### config.mk
export PLATFORM = ihp-sg13g2
export DESIGN_NAME = reflet_gpio_scanner
export DESIGN_NICKNAME = d
export VERILOG_FILES = /design/src/rtl/reflet_gpio_scanner.sv
export SDC_FILE = /design/constraint.sdc
export NUM_CORES = 1
export LEC_CHECK = 0
export ABC_AREA = 1
export BUFFER_PORTS_ARGS = -buffer_cell sg13g2_buf_2
export CAP_MARGIN = 5
export CORE_ASPECT_RATIO = 0.6
export CORE_MARGIN = 20
export CORE_UTILIZATION = 52
export CTS_BUF_LIST = sg13g2_buf_2
export DETAILED_ROUTE_END_ITERATION = 10
export GPL_TIMING_DRIVEN = 1
export PLACE_DENSITY = 0.79
export SYNTH_ARGS = -nofsm -noshare
export SYNTH_HDL_FRONTEND = slang
export SYNTH_SLANG_ARGS = --single-unit
### constraint.sdc
create_clock -name clk -period 1.4 [get_ports clk]
set_input_delay 0 -clock clk [delete_from_list [all_inputs] [get_ports clk]]
set_output_delay 0 -clock clk [all_outputs]
set_load 0.05 [all_outputs]
### src/rtl/reflet_gpio_scanner.sv
// reflet_gpio_scanner
// Sequences an addressable single-bit IO port. It periodically scans every
// input line into a snapshot register, flags lines whose level changed since
// the previous snapshot, and arbitrates single-line output writes between
// scans.
//
// Ports
//   clk, reset           clock, asynchronous active-high reset
//   enable               allows periodic scans to start (writes are always served)
//   io_addr              line index presented to the IO block
//   io_gpi_read          input level of line io_addr (combinational, same cycle)
//   io_gpo_write         value to store into output line io_addr
//   io_edit_gpo          one-cycle store strobe for io_gpo_write
//   snapshot             last committed scan result, bit k = line k
//   pending, change_irq  changed-line mask and its OR
//   irq_ack              one-cycle pulse clearing pending
//   wr_req/wr_idx/wr_val write request, held until wr_ack
//   wr_ack               one-cycle write completion pulse
//   busy                 high while scanning or writing
module reflet_gpio_scanner #(
  parameter int number_of_io = 16,
  parameter int addr_size    = 6,
  parameter int scan_period  = 64
) (
  input  logic                    clk,
  input  logic                    reset,
  input  logic                    enable,
  output logic [addr_size-1:0]    io_addr,
  input  logic                    io_gpi_read,
  output logic                    io_gpo_write,
  output logic                    io_edit_gpo,
  output logic [number_of_io-1:0] snapshot,
  output logic                    change_irq,
  output logic [number_of_io-1:0] pending,
  input  logic                    irq_ack,
  input  logic                    wr_req,
  input  logic [addr_size-1:0]    wr_idx,
  input  logic                    wr_val,
  output logic                    wr_ack,
  output logic                    busy
);

  localparam int CNT_W = (scan_period > 2) ? $clog2(scan_period) : 1;
  localparam logic [CNT_W-1:0]     CNT_LOAD = CNT_W'(scan_period - 1);
  localparam logic [addr_size-1:0] LAST_IDX = addr_size'(number_of_io - 1);
  localparam logic [addr_size:0]   NIO      = (addr_size + 1)'(number_of_io);

  typedef enum logic [1:0] {IDLE, SCAN, WRITE} state_t;

  state_t                  state, state_next;
  logic [CNT_W-1:0]        cnt;
  logic [addr_size-1:0]    scan_idx;
  logic [addr_size-1:0]    wr_idx_q;
  logic                    wr_val_q;
  logic [number_of_io-1:0] shadow;
  logic [number_of_io-1:0] shadow_cap;
  logic [number_of_io-1:0] pend_base;
  logic                    scan_last;
  logic                    wr_take;
  logic                    idx_ok;

  assign scan_last  = (scan_idx == LAST_IDX);
  // During the ack cycle the requester still holds wr_req; it must not
  // launch a second write.
  assign wr_take    = wr_req && !wr_ack;
  assign idx_ok     = ({1'b0, wr_idx_q} < NIO);
  assign busy       = (state != IDLE);
  assign change_irq = |pending;
  assign pend_base  = irq_ack ? '0 : pending;

  // Shadow including the line sampled this cycle, so the final capture and
  // the commit can share one edge.
  always_comb begin
    shadow_cap = shadow;
    for (int k = 0; k < number_of_io; k++) begin
      if (scan_idx == addr_size'(k)) shadow_cap[k] = io_gpi_read;
    end
  end

  always_ff @(posedge clk or posedge reset) begin
    if (reset) state <= IDLE;
    else       state <= state_next;
  end

  always_comb begin
    state_next   = state;
    io_addr      = '0;
    io_gpo_write = 1'b0;
    io_edit_gpo  = 1'b0;
    case (state)
      IDLE: begin
        if (wr_take)                      state_next = WRITE;
        else if (cnt == '0 && enable)     state_next = SCAN;
      end
      SCAN: begin
        io_addr = scan_idx;
        // A write held through the scan runs right after the final capture.
        if (scan_last) state_next = wr_req ? WRITE : IDLE;
      end
      WRITE: begin
        io_addr      = wr_idx_q;
        io_gpo_write = wr_val_q;
        io_edit_gpo  = idx_ok;
        state_next   = IDLE;
      end
      default: state_next = IDLE;
    endcase
  end

  always_ff @(posedge clk or posedge reset) begin
    if (reset) begin
      cnt      <= CNT_LOAD;
      scan_idx <= '0;
      shadow   <= '0;
      snapshot <= '0;
      pending  <= '0;
      wr_idx_q <= '0;
      wr_val_q <= 1'b0;
      wr_ack   <= 1'b0;
    end else begin
      wr_ack <= (state == WRITE);

      // Held at the reload value while busy so every return to IDLE restarts
      // the full period.
      if (state != IDLE)  cnt <= CNT_LOAD;
      else if (cnt != '0) cnt <= cnt - CNT_W'(1);

      if (state == SCAN && !scan_last) scan_idx <= scan_idx + addr_size'(1);
      else                             scan_idx <= '0;

      if (state == SCAN) shadow <= shadow_cap;

      if (state == SCAN && scan_last) begin
        snapshot <= shadow_cap;
        pending  <= pend_base | (shadow_cap ^ snapshot);
      end else begin
        pending  <= pend_base;
      end

      if (state_next == WRITE && state != WRITE) begin
        wr_idx_q <= wr_idx;
        wr_val_q <= wr_val;
      end
    end
  end

endmodule

=== Word level (Yosys, flattened, before mapping) ===
Index checks and enable logic that the tools add are counted.

* Bits in registers: 70
* Latch bits: 0
* Bits in writable memories: 0
* Memory bits (read-only): 0
* Bits of input ports: 13
* Output and inout bits: 43
* Word-level logic and storage cells: 76
* Memories kept: 0

* Add/subtract/negate cells: 2
* $mul: 0
* Divide/modulo/power cells: 0
* Order comparisons: 1
* Equality and inequality tests: 19
* Shift-type cells: 0
* Mux-type cells: 29
* Bitwise operators: 2
* Reduce and logical (&&, ||, !) cells: 14

{| class="wikitable"
|+ Operator list
! kind !! count
|-
| equality test 6 x 4 -> 1 bit (second input constant) || 8
|-
| 2-to-1 mux 16 bit || 2
|-
| equality test 6 x 3 -> 1 bit (second input constant) || 4
|-
| 2-to-1 mux 1 bit || 18
|-
| 2-to-1 mux 6 bit || 3
|-
| bitwise OR 16 bit || 1
|-
| OR reduction 16 bit || 1
|-
| XOR 16 bit || 1
|-
| equality test 6 x 2 -> 1 bit (second input constant) || 2
|-
| zero test 6 bit || 2
|-
| case mux 6 bit (2 select lines) || 1
|-
| 2-to-1 mux 2 bit || 4
|-
| adder 6 x 1 -> 6 bit (second input constant) || 1
|-
| equality test 6 x 1 -> 1 bit (second input constant) || 1
|-
| less-than comparator 6 x 5 -> 1 bit (second input constant) || 1
|-
| nonzero test 6 bit || 1
|-
| subtractor 6 x 1 -> 6 bit (second input constant) || 1
|-
| logical AND 1 bit || 5
|-
| equality test 2 bit (second input constant) || 2
|-
| case mux 2 bit (2 select lines) || 1
|-
| nonzero test 2 bit || 2
|-
| equality test 2 x 1 -> 1 bit (second input constant) || 1
|-
| zero test 1 bit || 2
|-
| zero test 2 bit || 1
|-
| inequality test 2 bit (second input constant) || 1
|}

=== Longest topological paths before layout ===
Gate-level depths: netlist (run 1).

* Word-level depth: 7
* Gate-level depth with buffers: 9
* Gate-level depth less buffers: 9

=== Worst setup path before layout (run 1) ===
Ideal clock, no wire load.

* Path type: flip-flop to flip-flop
* Start: reg state[1]
* End: reg wr_idx_q[0]
* Library setup time: 127 ps
* Data arrival time: 933 ps
* Data required time: 1273 ps
* Setup slack: 341 ps
* Cell stages (with the launch flop): 7
* Path buffers: 1
* Period minus slack after synthesis: 1059 ps
* Cell sequence: dfrbpq_1 -> nor2_1 -> inv_2 -> o21ai_1 -> nand2_2 -> buf_4 -> o21ai_1

* Longest elaborated chain between the ends: 5
* Elaborated cells between the ends (all ways): 9
* Those cells by class: eq/ne: 3; mux: 4; reduce/logical: 2

{| class="wikitable"
|+ Ends and longest elaborated chain
! element !! RTL line !! text
|-
| from (decl) || 50 || <nowiki>state_t state, state_next;</nowiki>
|-
| from (signal assigned) || 82 || <nowiki>else state <= state_next;</nowiki>
|-
| 2-to-1 mux 2 bit || 93 || <nowiki>else if (cnt == '0 && enable) state_next = SCAN;</nowiki>
|-
| 2-to-1 mux 2 bit || 92 || <nowiki>if (wr_take) state_next = WRITE;</nowiki>
|-
| case mux 2 bit (2 select lines) || 90 || <nowiki>case (state)</nowiki>
|-
| equality test 2 bit || 140 || <nowiki>if (state_next == WRITE && state != WRITE) begin</nowiki>
|-
| logical AND 1 bit (*) || 140 ||
|-
| to (signal assigned) || 141 || <nowiki>wr_idx_q <= wr_idx;</nowiki>
|-
| to (decl) || 53 || <nowiki>logic [addr_size-1:0] wr_idx_q;</nowiki>
|}

Mark *: on every way between the ends. The rest lies on a longest branch, timed or not.
A chain may end at the register's enable or synchronous reset.

=== Worst setup path in the final report (run 1) ===
* Start: reg scan_idx[3]
* End: reg wr_idx_q[2]

* Longest elaborated chain between the ends: 5

{| class="wikitable"
|+ Ends and longest elaborated chain
! element !! RTL line !! text
|-
| from (decl) || 52 || <nowiki>logic [addr_size-1:0] scan_idx;</nowiki>
|-
| from (signal assigned) || 128 || <nowiki>if (state == SCAN && !scan_last) scan_idx <= scan_idx + addr_size'(1);</nowiki>
|-
| equality test 6 x 4 -> 1 bit || 62 || <nowiki>assign scan_last = (scan_idx == LAST_IDX);</nowiki>
|-
| 2-to-1 mux 2 bit || 98 || <nowiki>if (scan_last) state_next = wr_req ? WRITE : IDLE;</nowiki>
|-
| case mux 2 bit (2 select lines) || 90 ||
|-
| equality test 2 bit || 140 ||
|-
| logical AND 1 bit || 140 ||
|}

Every way passes these cells.

==> impl_metrics.py, run 1 <==
metrics = {
    "power_and_ir_drop": {
        "sw_frac_of_total_pct": 18.70,
        "p_comb_share_pct": 9.4,
        "sequentialPowerShare_pct": 72.5,
        "total_power_w": 0.003947,
        "p_sw_w": 0.0007381,
        "peakVddDrop_uv": 6429,
        "cellLeakagePower_nw": 276.6,
        "p_clk_share_pct": 18.0,
        "power_density_nw_per_um2": 538.5,
        "internal_power_w": 0.003209,
    },
    "synth": {
        "ys_warn_count": 1,
        "syn_nets": 428,
        "yosys_register_bits": 70,
        "ys_seq_area_share_pct": 55.10,
        "ys_top_cells_by_area": "dfrbpq_1 55%, nand2_1 11%, nand3_1 7.7%",
        "syn_area_um2": 6223,
        "synth_top_area_share_pct": 55.10,
        "syn_inst": 415,
        "synth_top_area_cell": "dfrbpq_1",
        "avgSynthCellArea_um2": 15.00,
        "ys_types": 19,
    },
    "floorplan": {
        "rows": 21,
        "core-area_um2": 11160,
        "die_w_um": 181.2,
        "initial_core_util_pct": 55.75,
        "io_pins": 56,
        "fp.dieH_um": 124.7,
        "tap_cells": 0,
        "dieArea_um2": 22610,
    },
    "sta": {
        "fmax_mhz": 782.7,
        "setup_violations": 0,
        "maxSlewViolCount": 0,
        "skew_ns": 0.009338,
        "finalCritPeriodShare_pct": 91.26,
        "drv_fanout": 1,
        "setup_slack_ns": 0.1224,
        "hold_violations": 0,
        "tns_ns": 0,
        "rsz0062_at_grt": "true",
        "worstMarginPinSlew_ns": 0.3380,
        "relSlewSlack_pct": 86.52,
        "fin_crit_ns": 1.278,
    },
    "final_layout": {
        "layout_commonest_cell": "nand2_1",
        "syn2layout_area_growth_pct": 17.78,
        "multi_input_area_um2": 2449,
        "drive_gt1_share_pct": 16.98,
        "seqCellArea_um2": 3429,
        "stdcell_area_um2": 7330,
        "nets": 541,
        "utilization_pct": 65.66,
        "fillCellCount": 575,
        "antenna_cells": 0,
        "final_cell_mix": "91 x nand2_1, 77 x buf_2, 70 x dfrbpq_1",
    },
    "min_path": {
        "hold_class": "in -> reg",
    },
    "clock_network": {
        "clock_sinks": 70,
        "clk_latency_ns": 0.33,
        "cts_tree": "done",
        "clk_pin_slew_ns": 0.07,
        "htreeDepth": 4,
        "cts_buffers": 17,
        "cts_root_buf": "buf_2",
        "clk_path_buf_depth": 2,
    },
    "status": {
        "status": "complete, but fails checks",
        "violations": "max-fanout violations",
    },
    "detailed_routing": {
        "ant_nets": 0,
        "drc": 0,
        "via_count": 3096,
        "wl_per_cell_um": 22.81,
        "wl_um": 12230,
        "drt-initial-drc-count": 151,
        "vias_per_cell": 5.776,
        "first_pass_iters": 4,
    },
    "global_route": {
        "grt_pass1_vias": 3141,
        "grtUsageTotal_pct": 7.463,
        "grt_antenna_before_repair": 0,
        "grt-ovfl-total": 0,
        "grt_max_degree": 17,
        "grt_pass1_wl_um": 19180,
    },
    "setup_path": {
        "crit_family": "simple AND/OR/NAND/NOR gates",
        "crit_chain": "nand2_1 -> nor2_2 -> nand3_1 -> o21ai_1 -> nand2_2 -> buf_2 -> o21ai_1",
        "cp_data_required_time_ns": 1.60,
        "critical_path.most_common_cell": "o21ai_1",
        "cp_slowest_stage_delay_ns": 0.25,
        "crit_buf_inv": 1,
        "path_class": "reg -> reg",
        "cp_slowest_cell": "dfrbpq_1",
        "worst_ep_arrival_time_ns": 1.48,
        "crit_fanout": 8,
        "cp-start-kind": "flop",
        "endpoint_kind": "flop",
    },
    "place": {
        "dp_slack_ns": 0.1230,
        "gp_congestion": 0.5210,
        "io_buffer_count": 55,
        "dpl_cell_area_um2": 6878,
        "dp_hpwl_um": 9320,
    },
    "job": {
        "cap_violations": 0,
    },
}
[layer usage]
layer	vias up	GRT usage [%]	share of wire [%]	routed length (um)
Metal2	1392	17.12	49	6031
Metal3	65	13.15	47	5783
Metal4	3	0	3.1	374
Metal1	1636	-	-	-
Metal5	-	0	0.30	37
[worst reg2reg max path: cells and delay by family, from the launching register on]
family,cells,stage delay [ns]
buf+inv,1,0.14
compound gates,2,0.19
simple gates,4,0.57
flops,1,0.25
[cell usage after synthesis]
master and instances:
nand2_1 91, dfrbpq_1 70, nand3_1 53, nor2_1 42, inv_1 39, a21oi_1 38, nand2b_1 23, o21ai_1 22
nor2_2 7, buf_1 5, nand4_1 5, buf_2 4, nor3_1 4, nor4_1 4, buf_4 2, nand2_2 2
nor2b_1 2, buf_8 1, inv_2 1
[final timing paths]
path                                            to                  start  cells after the start  slack [ns]
max                        wr_idx_q[2]$_DFFE_PP0P_  scan_idx[3]$_DFF_PP0_                      7        0.12
min                        wr_idx_q[1]$_DFFE_PP0P_              wr_idx[1]                      4        0.22
max reg2reg                wr_idx_q[2]$_DFFE_PP0P_  scan_idx[3]$_DFF_PP0_                      7        0.12
min reg2reg                     cnt[0]$_DFFE_PP1P_     cnt[0]$_DFFE_PP1P_                      1        0.30
max in group asynchronous       cnt[4]$_DFFE_PP1P_                  reset                      5        0.63
min in group asynchronous  snapshot[3]$_DFFE_PP0P_                  reset                      3        0.30
[power by group through the flow]
stage	Clock, W	Sequential [W]	Combinational, W
2_1_floorplan	0	0.00293	0.000202
3_3_place_gp	0	0.00291	0.000334
3_5_place_dp	0	0.00291	0.000341
4_1_cts	0.000727	0.00286	0.000366
5_1_grt	0.000815	0.00287	0.000409
6_report	0.000712	0.00286	0.000372
[kinds of logic after synthesis]
kind of cell	synth area share (%)
buffers and inverters	5.539
AO/OA/AOI/OAI	8.746
flip-flops	55.10
AND/OR/NAND/NOR	30.61
[final cells by class]
| type | instances | share of cell area, % |
|---|---|---|
| timing repair buffer | 106 | 13.91 |
| sequential | 70 | 46.78 |
| inverter | 40 | 3.045 |
| clock inverter | 10 | 0.7426 |
| clock buffer | 17 | 2.104 |
| multi-input combinational | 293 | 33.42 |
[sequential cells by signal (all words and copies together), names as in the netlist]
register / count
cnt: 6
snapshot: 16
wr_val_q: 1
shadow: 16
wr_ack: 1
scan_idx: 6
wr_idx_q: 6
pending: 16
state: 2
[repair_timing]
item                                    4_1_cts  5_1_grt
hold buffers                                 13        0
setup buffers                                 0        4
resized for setup                             0        1
hold endpoints to repair                     18        0
endpoints found under the setup margin        0        5
[stage by stage]
stage,hold WS (ns),instances
floorplan,0.1103,415
global placement,0.1740,492
detailed placement,0.1795,492
CTS,0.2023,532
global route,0.1750,536
finish,0.2199,536
(Power assumes the default switching activity.)
==> run 2: changes to the inputs <==
Settings changed: SETUP_SLACK_MARGIN from default to 0.15.
==> run 2 against run 1 <==
The run still ends with max-fanout violations unresolved. Cell count rose by 0.75%. Sequential share of layout area fell by 0.78 points. Sequential power barely moved. Utilization rose by 1.2 points. Worst hold slack got worse by 0.0046 ns. Global-route usage barely moved. Combinational power rose by 2%. Die area did not move. Critical path depth fell by 2. Power rose by 0.31%. Largest cell class unchanged. Largest power group unchanged.
==> impl_metrics.py, run 2 (same netlist as run 1, synthesis figures left out) <==
metrics = {
    "status": {
        "status": "complete, but fails checks",
        "violations": "max-fanout violations",
    },
    "power_and_ir_drop": {
        "total_power_w": 0.003959,
        "p_sw_w": 0.0007461,
        "sequentialPowerShare_pct": 72.4,
        "peakVddDrop_uv": 4997,
        "power_density_nw_per_um2": 530.8,
        "cellLeakagePower_nw": 272.2,
        "internal_power_w": 0.003213,
        "p_clk_share_pct": 18.1,
        "p_comb_share_pct": 9.5,
        "sw_frac_of_total_pct": 18.84,
    },
    "global_route": {
        "grtUsagemetal2_pct": 17.16,
        "grt_pass1_vias": 3147,
        "grt_antenna_before_repair": 0,
        "grtUsageTotal_pct": 7.480,
        "grt_max_degree": 17,
        "grt_use_metal4_pct": 0,
        "grt_pass1_wl_um": 19220,
        "grt_util_metal3_pct": 13.18,
        "grt-ovfl-total": 0,
        "busiest_layer": "Metal2",
    },
    "setup_path": {
        "cp-start-kind": "flop",
        "cp_data_required_time_ns": 1.60,
        "crit_fanout": 5,
        "crit_path_start": "state[1]$_DFF_PP0_",
        "endpoint_kind": "flop",
        "r2r_slack_ns": 0.22,
        "path_class": "reg -> reg",
        "reg2reg_depth": 5,
        "r2r-end": "state[0]$_DFF_PP0_",
        "worst_ep_arrival_time_ns": 1.38,
        "regToRegStartpoint": "state[1]$_DFF_PP0_",
    },
    "floorplan": {
        "rows": 21,
        "die_w_um": 181.2,
        "dieArea_um2": 22610,
        "fp.dieH_um": 124.7,
        "initial_core_util_pct": 55.75,
        "io_pins": 56,
        "tap_cells": 0,
        "core-area_um2": 11160,
    },
    "final_layout": {
        "antenna_cells": 0,
        "seqCellArea_um2": 3431,
        "drive_gt1_share_pct": 20.19,
        "syn2layout_area_growth_pct": 19.85,
        "instances_no_fill": 540,
        "layout_commonest_cell": "nand2_1",
        "top_regs": "pending x16, shadow x16, snapshot x16",
        "fillCellCount": 568,
        "final_cell_mix": "90 x nand2_1, 80 x buf_2, 69 x dfrbpq_1",
        "multi_input_area_um2": 2475,
        "nets": 545,
    },
    "place": {
        "dp_slack_ns": 0.1230,
        "dp_cells": 492,
        "gp_congestion": 0.5210,
        "io_buffer_count": 55,
        "dp_hpwl_um": 9320,
    },
    "sta": {
        "finalCritPeriodShare_pct": 84.16,
        "whs_ns": 0.2153,
        "hold_violations": 0,
        "fin_crit_ns": 1.178,
        "rsz0062_at_grt": "true",
        "drv_fanout": 1,
        "relSlewSlack_pct": 90.65,
        "fmax_mhz": 848.7,
        "setup_slack_ns": 0.2217,
        "tns_ns": 0,
        "worstMarginPinSlew_ns": 0.2344,
        "skew_ns": 0.01000,
        "setup_violations": 0,
        "maxSlewViolCount": 0,
    },
    "min_path": {
        "holdCritStartpoint": "wr_idx[1]",
        "hold_depth": 4,
        "hold_class": "in -> reg",
        "min_to": "wr_idx_q[1]$_DFFE_PP0P_",
    },
    "detailed_routing": {
        "drc": 0,
        "via_count": 3139,
        "wl_per_cell_um": 23.23,
        "first_pass_iters": 4,
        "vias_per_cell": 5.813,
        "wl_um": 12540,
        "drt-initial-drc-count": 144,
        "ant_nets": 0,
    },
    "clock_network": {
        "clk_latency_ns": 0.33,
        "htreeDepth": 4,
        "clk_path_buf_depth": 2,
        "clk_pin_slew_ns": 0.06,
        "cts_root_buf": "buf_2",
        "clock_sinks": 70,
        "cts_tree": "done",
        "cts_buffers": 17,
    },
    "job": {
        "cap_violations": 0,
    },
}
## run 2: final cells by class
type / instances / share of cell area (%)
clock inverters: 10 / 0.7297
multi-input cells: 293 / 33.18
repair buffers: 110 / 14.96
inverters: 40 / 3.065
clock buffers: 17 / 2.068
flip-flops and latches: 70 / 46.00
## run 2: worst max-delay path: stages (launching register included)
cell,delay [ns]
dfrbpq_1,0.21
nor2_1,0.11
buf_2,0.13
nand3_1,0.10
dlygate4sd3_1,0.41
o21ai_1,0.09
## run 2: worst max path at each step
stage | endpoint
final | state[0]$_DFF_PP0_
after global placement | pending[3]$_DFF_PP0_
after floorplan | wr_idx_q[0]$_DFFE_PP0P_
after detailed placement | snapshot[4]$_DFFE_PP0P_
after CTS | pending[3]$_DFF_PP0_
after global routing | pending[10]$_DFF_PP0_
## run 2: repair_timing
item,in CTS,in global routing
resized for setup,0,21
hold buffers,13,0
hold endpoints to repair,18,0
endpoints found under the setup margin,17,43
setup buffers,1,7
pin swaps,1,4
## run 2: stage by stage
step | area, um^2 | utilization (%)
6_report | 7459 | 66.81
5_1_grt | 7459 | 66.81
4_1_cts | 7307 | 65.45
3_5_place_dp | 6878 | 61.61
3_3_place_gp | 6878 | 61.61
2_1_floorplan | 6225 | -
## run 2: per-layer routing
layer   wire length, um  vias up  share of wire, %
Metal4              440        0               3.5
Metal5                0        -                 0
Metal2             6211     1423                50
Metal3             5891       72                47
Metal1                -     1644                 -
## run 2: power groups by stage
stage               clock network, W  logic [W]  registers [W]
finish                      0.000716   0.000378        0.00287
global route                0.000815   0.000416        0.00287
CTS                         0.000727   0.000366        0.00286
detailed placement                 0   0.000341        0.00291
global placement                   0   0.000334        0.00291
floorplan                          0   0.000202        0.00293
==> run 3: changes to the inputs <==
Settings changed: CORE_UTILIZATION 52 to 55, PLACE_DENSITY 0.79 to 0.8.
Clock period 1.4 ns to 1.1 ns, I/O delays scaled along.
==> run 3 against run 2 <==
Worst hold slack got worse by 0.022 ns. Clock-buffer cell count rose by 4. Non-clock buffer count rose by 81. Combinational power rose by 67%. Clock skew rose by 0.0051 ns. Global-route usage rose by 1.8 points. The run ends with max-fanout violations, negative setup slack unresolved. Sequential share of layout area fell by 8.0 points. First-iteration DRC count rose to 2.7 times the previous value. Sequential power rose by 28%. Worst setup slack got worse by 0.40 ns.
==> impl_metrics.py, run 3 (same netlist as run 1, synthesis figures left out) <==
metrics = {
    "status": {
        "status": "complete, but fails checks",
        "violations": "max-fanout violations, negative setup slack",
    },
    "clock_network": {
        "clk_latency_ns": 0.35,
        "clk_pin_slew_ns": 0.07,
        "cts_root_buf": "buf_2",
        "cts_buffers": 17,
        "cts_tree": "done",
        "clk_path_buf_depth": 2,
        "clock_sinks": 70,
        "htreeDepth": 4,
    },
    "final_layout": {
        "drive_gt1_share_pct": 39.04,
        "final_cell_mix": "87 x buf_2, 72 x buf_1, 53 x nand3_1, 53 x nand2_1, 53 x dfrbpq_1",
        "nets": 626,
        "syn2layout_area_growth_pct": 46.21,
        "stdcell_area_um2": 9099,
        "antenna_cells": 0,
        "utilization_pct": 83.79,
        "top_regs": "pending x16, shadow x16, snapshot x16",
        "fillCellCount": 314,
        "layout_commonest_cell": "buf_2",
    },
    "detailed_routing": {
        "wl_per_cell_um": 30.78,
        "via_count": 4213,
        "drc": 0,
        "vias_per_cell": 6.741,
        "drt-initial-drc-count": 385,
        "wl_um": 19240,
        "ant_nets": 0,
        "first_pass_iters": 6,
    },
    "sta": {
        "worstMarginPinSlew_ns": 0.2551,
        "hold_violations": 0,
        "skew_ns": 0.01509,
        "fin_crit_ns": 1.280,
        "finalCritPeriodShare_pct": 116.4,
        "drv_fanout": 1,
        "tns_ns": -3.201,
        "rsz0062_at_grt": "true",
        "fmax_mhz": 781.1,
        "maxSlewViolCount": 0,
        "setup_violations": 53,
        "relSlewSlack_pct": 89.82,
        "setup_slack_ns": -0.1802,
    },
    "setup_path": {
        "cp_slowest_stage_delay_ns": 0.24,
        "crit_family": "simple AND/OR/NAND/NOR gates",
        "r2r_slack_ns": -0.18,
        "regToRegStartpoint": "scan_idx[0]$_DFF_PP0_",
        "crit_chain": "buf_8 -> nand2_2 -> nor2_2 -> nand3_1 -> nand2_2 -> nand2b_1 -> nand3_1 -> nand2_1",
        "path_class": "reg -> reg",
        "cp-start-kind": "flop",
        "endpoint_kind": "flop",
        "crit_buf_inv": 1,
        "reg2reg_depth": 8,
        "crit_cells": 8,
        "cp_slowest_cell": "dfrbpq_2",
        "crit_fanout": 7,
        "r2r-end": "pending[1]$_DFF_PP0_",
        "cp_data_required_time_ns": 1.32,
        "worst_ep_arrival_time_ns": 1.50,
    },
    "place": {
        "dpl_cell_area_um2": 7100,
        "dp_hpwl_um": 9974,
        "gp_congestion": 0.4972,
        "io_buffer_count": 55,
    },
    "min_path": {
        "hold_class": "in -> reg",
        "holdCritStartpoint": "wr_idx[0]",
        "hold_depth": 4,
        "min_to": "wr_idx_q[0]$_DFFE_PP0P_",
    },
    "floorplan": {
        "fp.dieH_um": 122.4,
        "tap_cells": 0,
        "die_w_um": 177.3,
        "core-area_um2": 10860,
        "io_pins": 56,
        "rows": 21,
        "dieArea_um2": 21700,
        "initial_core_util_pct": 57.31,
    },
    "global_route": {
        "grtUsageTotal_pct": 9.251,
        "grt_pass1_vias": 3459,
        "grt_antenna_before_repair": 0,
        "grt_pass1_wl_um": 22360,
        "grt-ovfl-total": 0,
        "grt_max_degree": 17,
    },
    "power_and_ir_drop": {
        "power_density_nw_per_um2": 590.8,
        "cellLeakagePower_nw": 211.8,
        "total_power_w": 0.005376,
        "peakVddDrop_uv": 10070,
    },
    "job": {
        "cap_violations": 0,
    },
}
run 3: final cells by class:
cell class              count  area (um^2)  share of cell area [%]
clock buffers              21        190.5                   2.094
clock inverters            10        54.43                  0.5982
inverters                  40        261.3                   2.871
multi-input cells         293         2796                   30.73
flip-flops and latches     70         3460                   38.03
repair buffers            191         2337                   25.68
run 3: tightest hold or removal path: cells and delay by family:
| family | cells | cell delay [ns] |
|---|---|---|
| compound gates | 1 | 0.05 |
| buf+inv | 3 | 0.46 |
run 3: worst max path at each step:
stage,endpoint,start
after floorplan,wr_idx_q[0]$_DFFE_PP0P_,scan_idx[2]$_DFF_PP0_
after global placement,pending[6]$_DFF_PP0_,scan_idx[4]$_DFF_PP0_
after detailed placement,pending[11]$_DFF_PP0_,scan_idx[4]$_DFF_PP0_
after CTS,io_addr[1],state[0]$_DFF_PP0_
after global routing,pending[2]$_DFF_PP0_,scan_idx[5]$_DFF_PP0_
final,pending[1]$_DFF_PP0_,scan_idx[0]$_DFF_PP0_
run 3: repair_timing:
action | in CTS | in global routing
setup buffers | 31 | 44
resized for setup | 103 | 75
endpoints found under the setup margin | 69 | 74
hold endpoints to repair | 20 | 0
pin swaps | 25 | 50
cloned | 0 | 0
hold buffers | 12 | 0
run 3: metrics by stage:
stage               std cells  hold slack (ns)  setup slack, ns
finish                    625           0.1932          -0.1802
global route              625           0.1622          -0.2441
CTS                       581           0.1932         -0.01304
detailed placement        507           0.1785         0.002694
global placement          506           0.1740          0.06157
floorplan                 415           0.1100           0.1510
run 3: routing by layer:
layer   vias to the layer above  wire length [um]  GRT usage, %
Metal5                        -                91             0
Metal1                     1822                 -             -
Metal2                     1975              8815         23.67
Metal3                      404              7650         14.33
Metal4                       12              2678        0.3971
run 3: where the power goes:
group          switching, W  internal (W)
clock network      0.000683      0.000398
logic              0.000374      0.000259
registers         0.0000848       0.00358
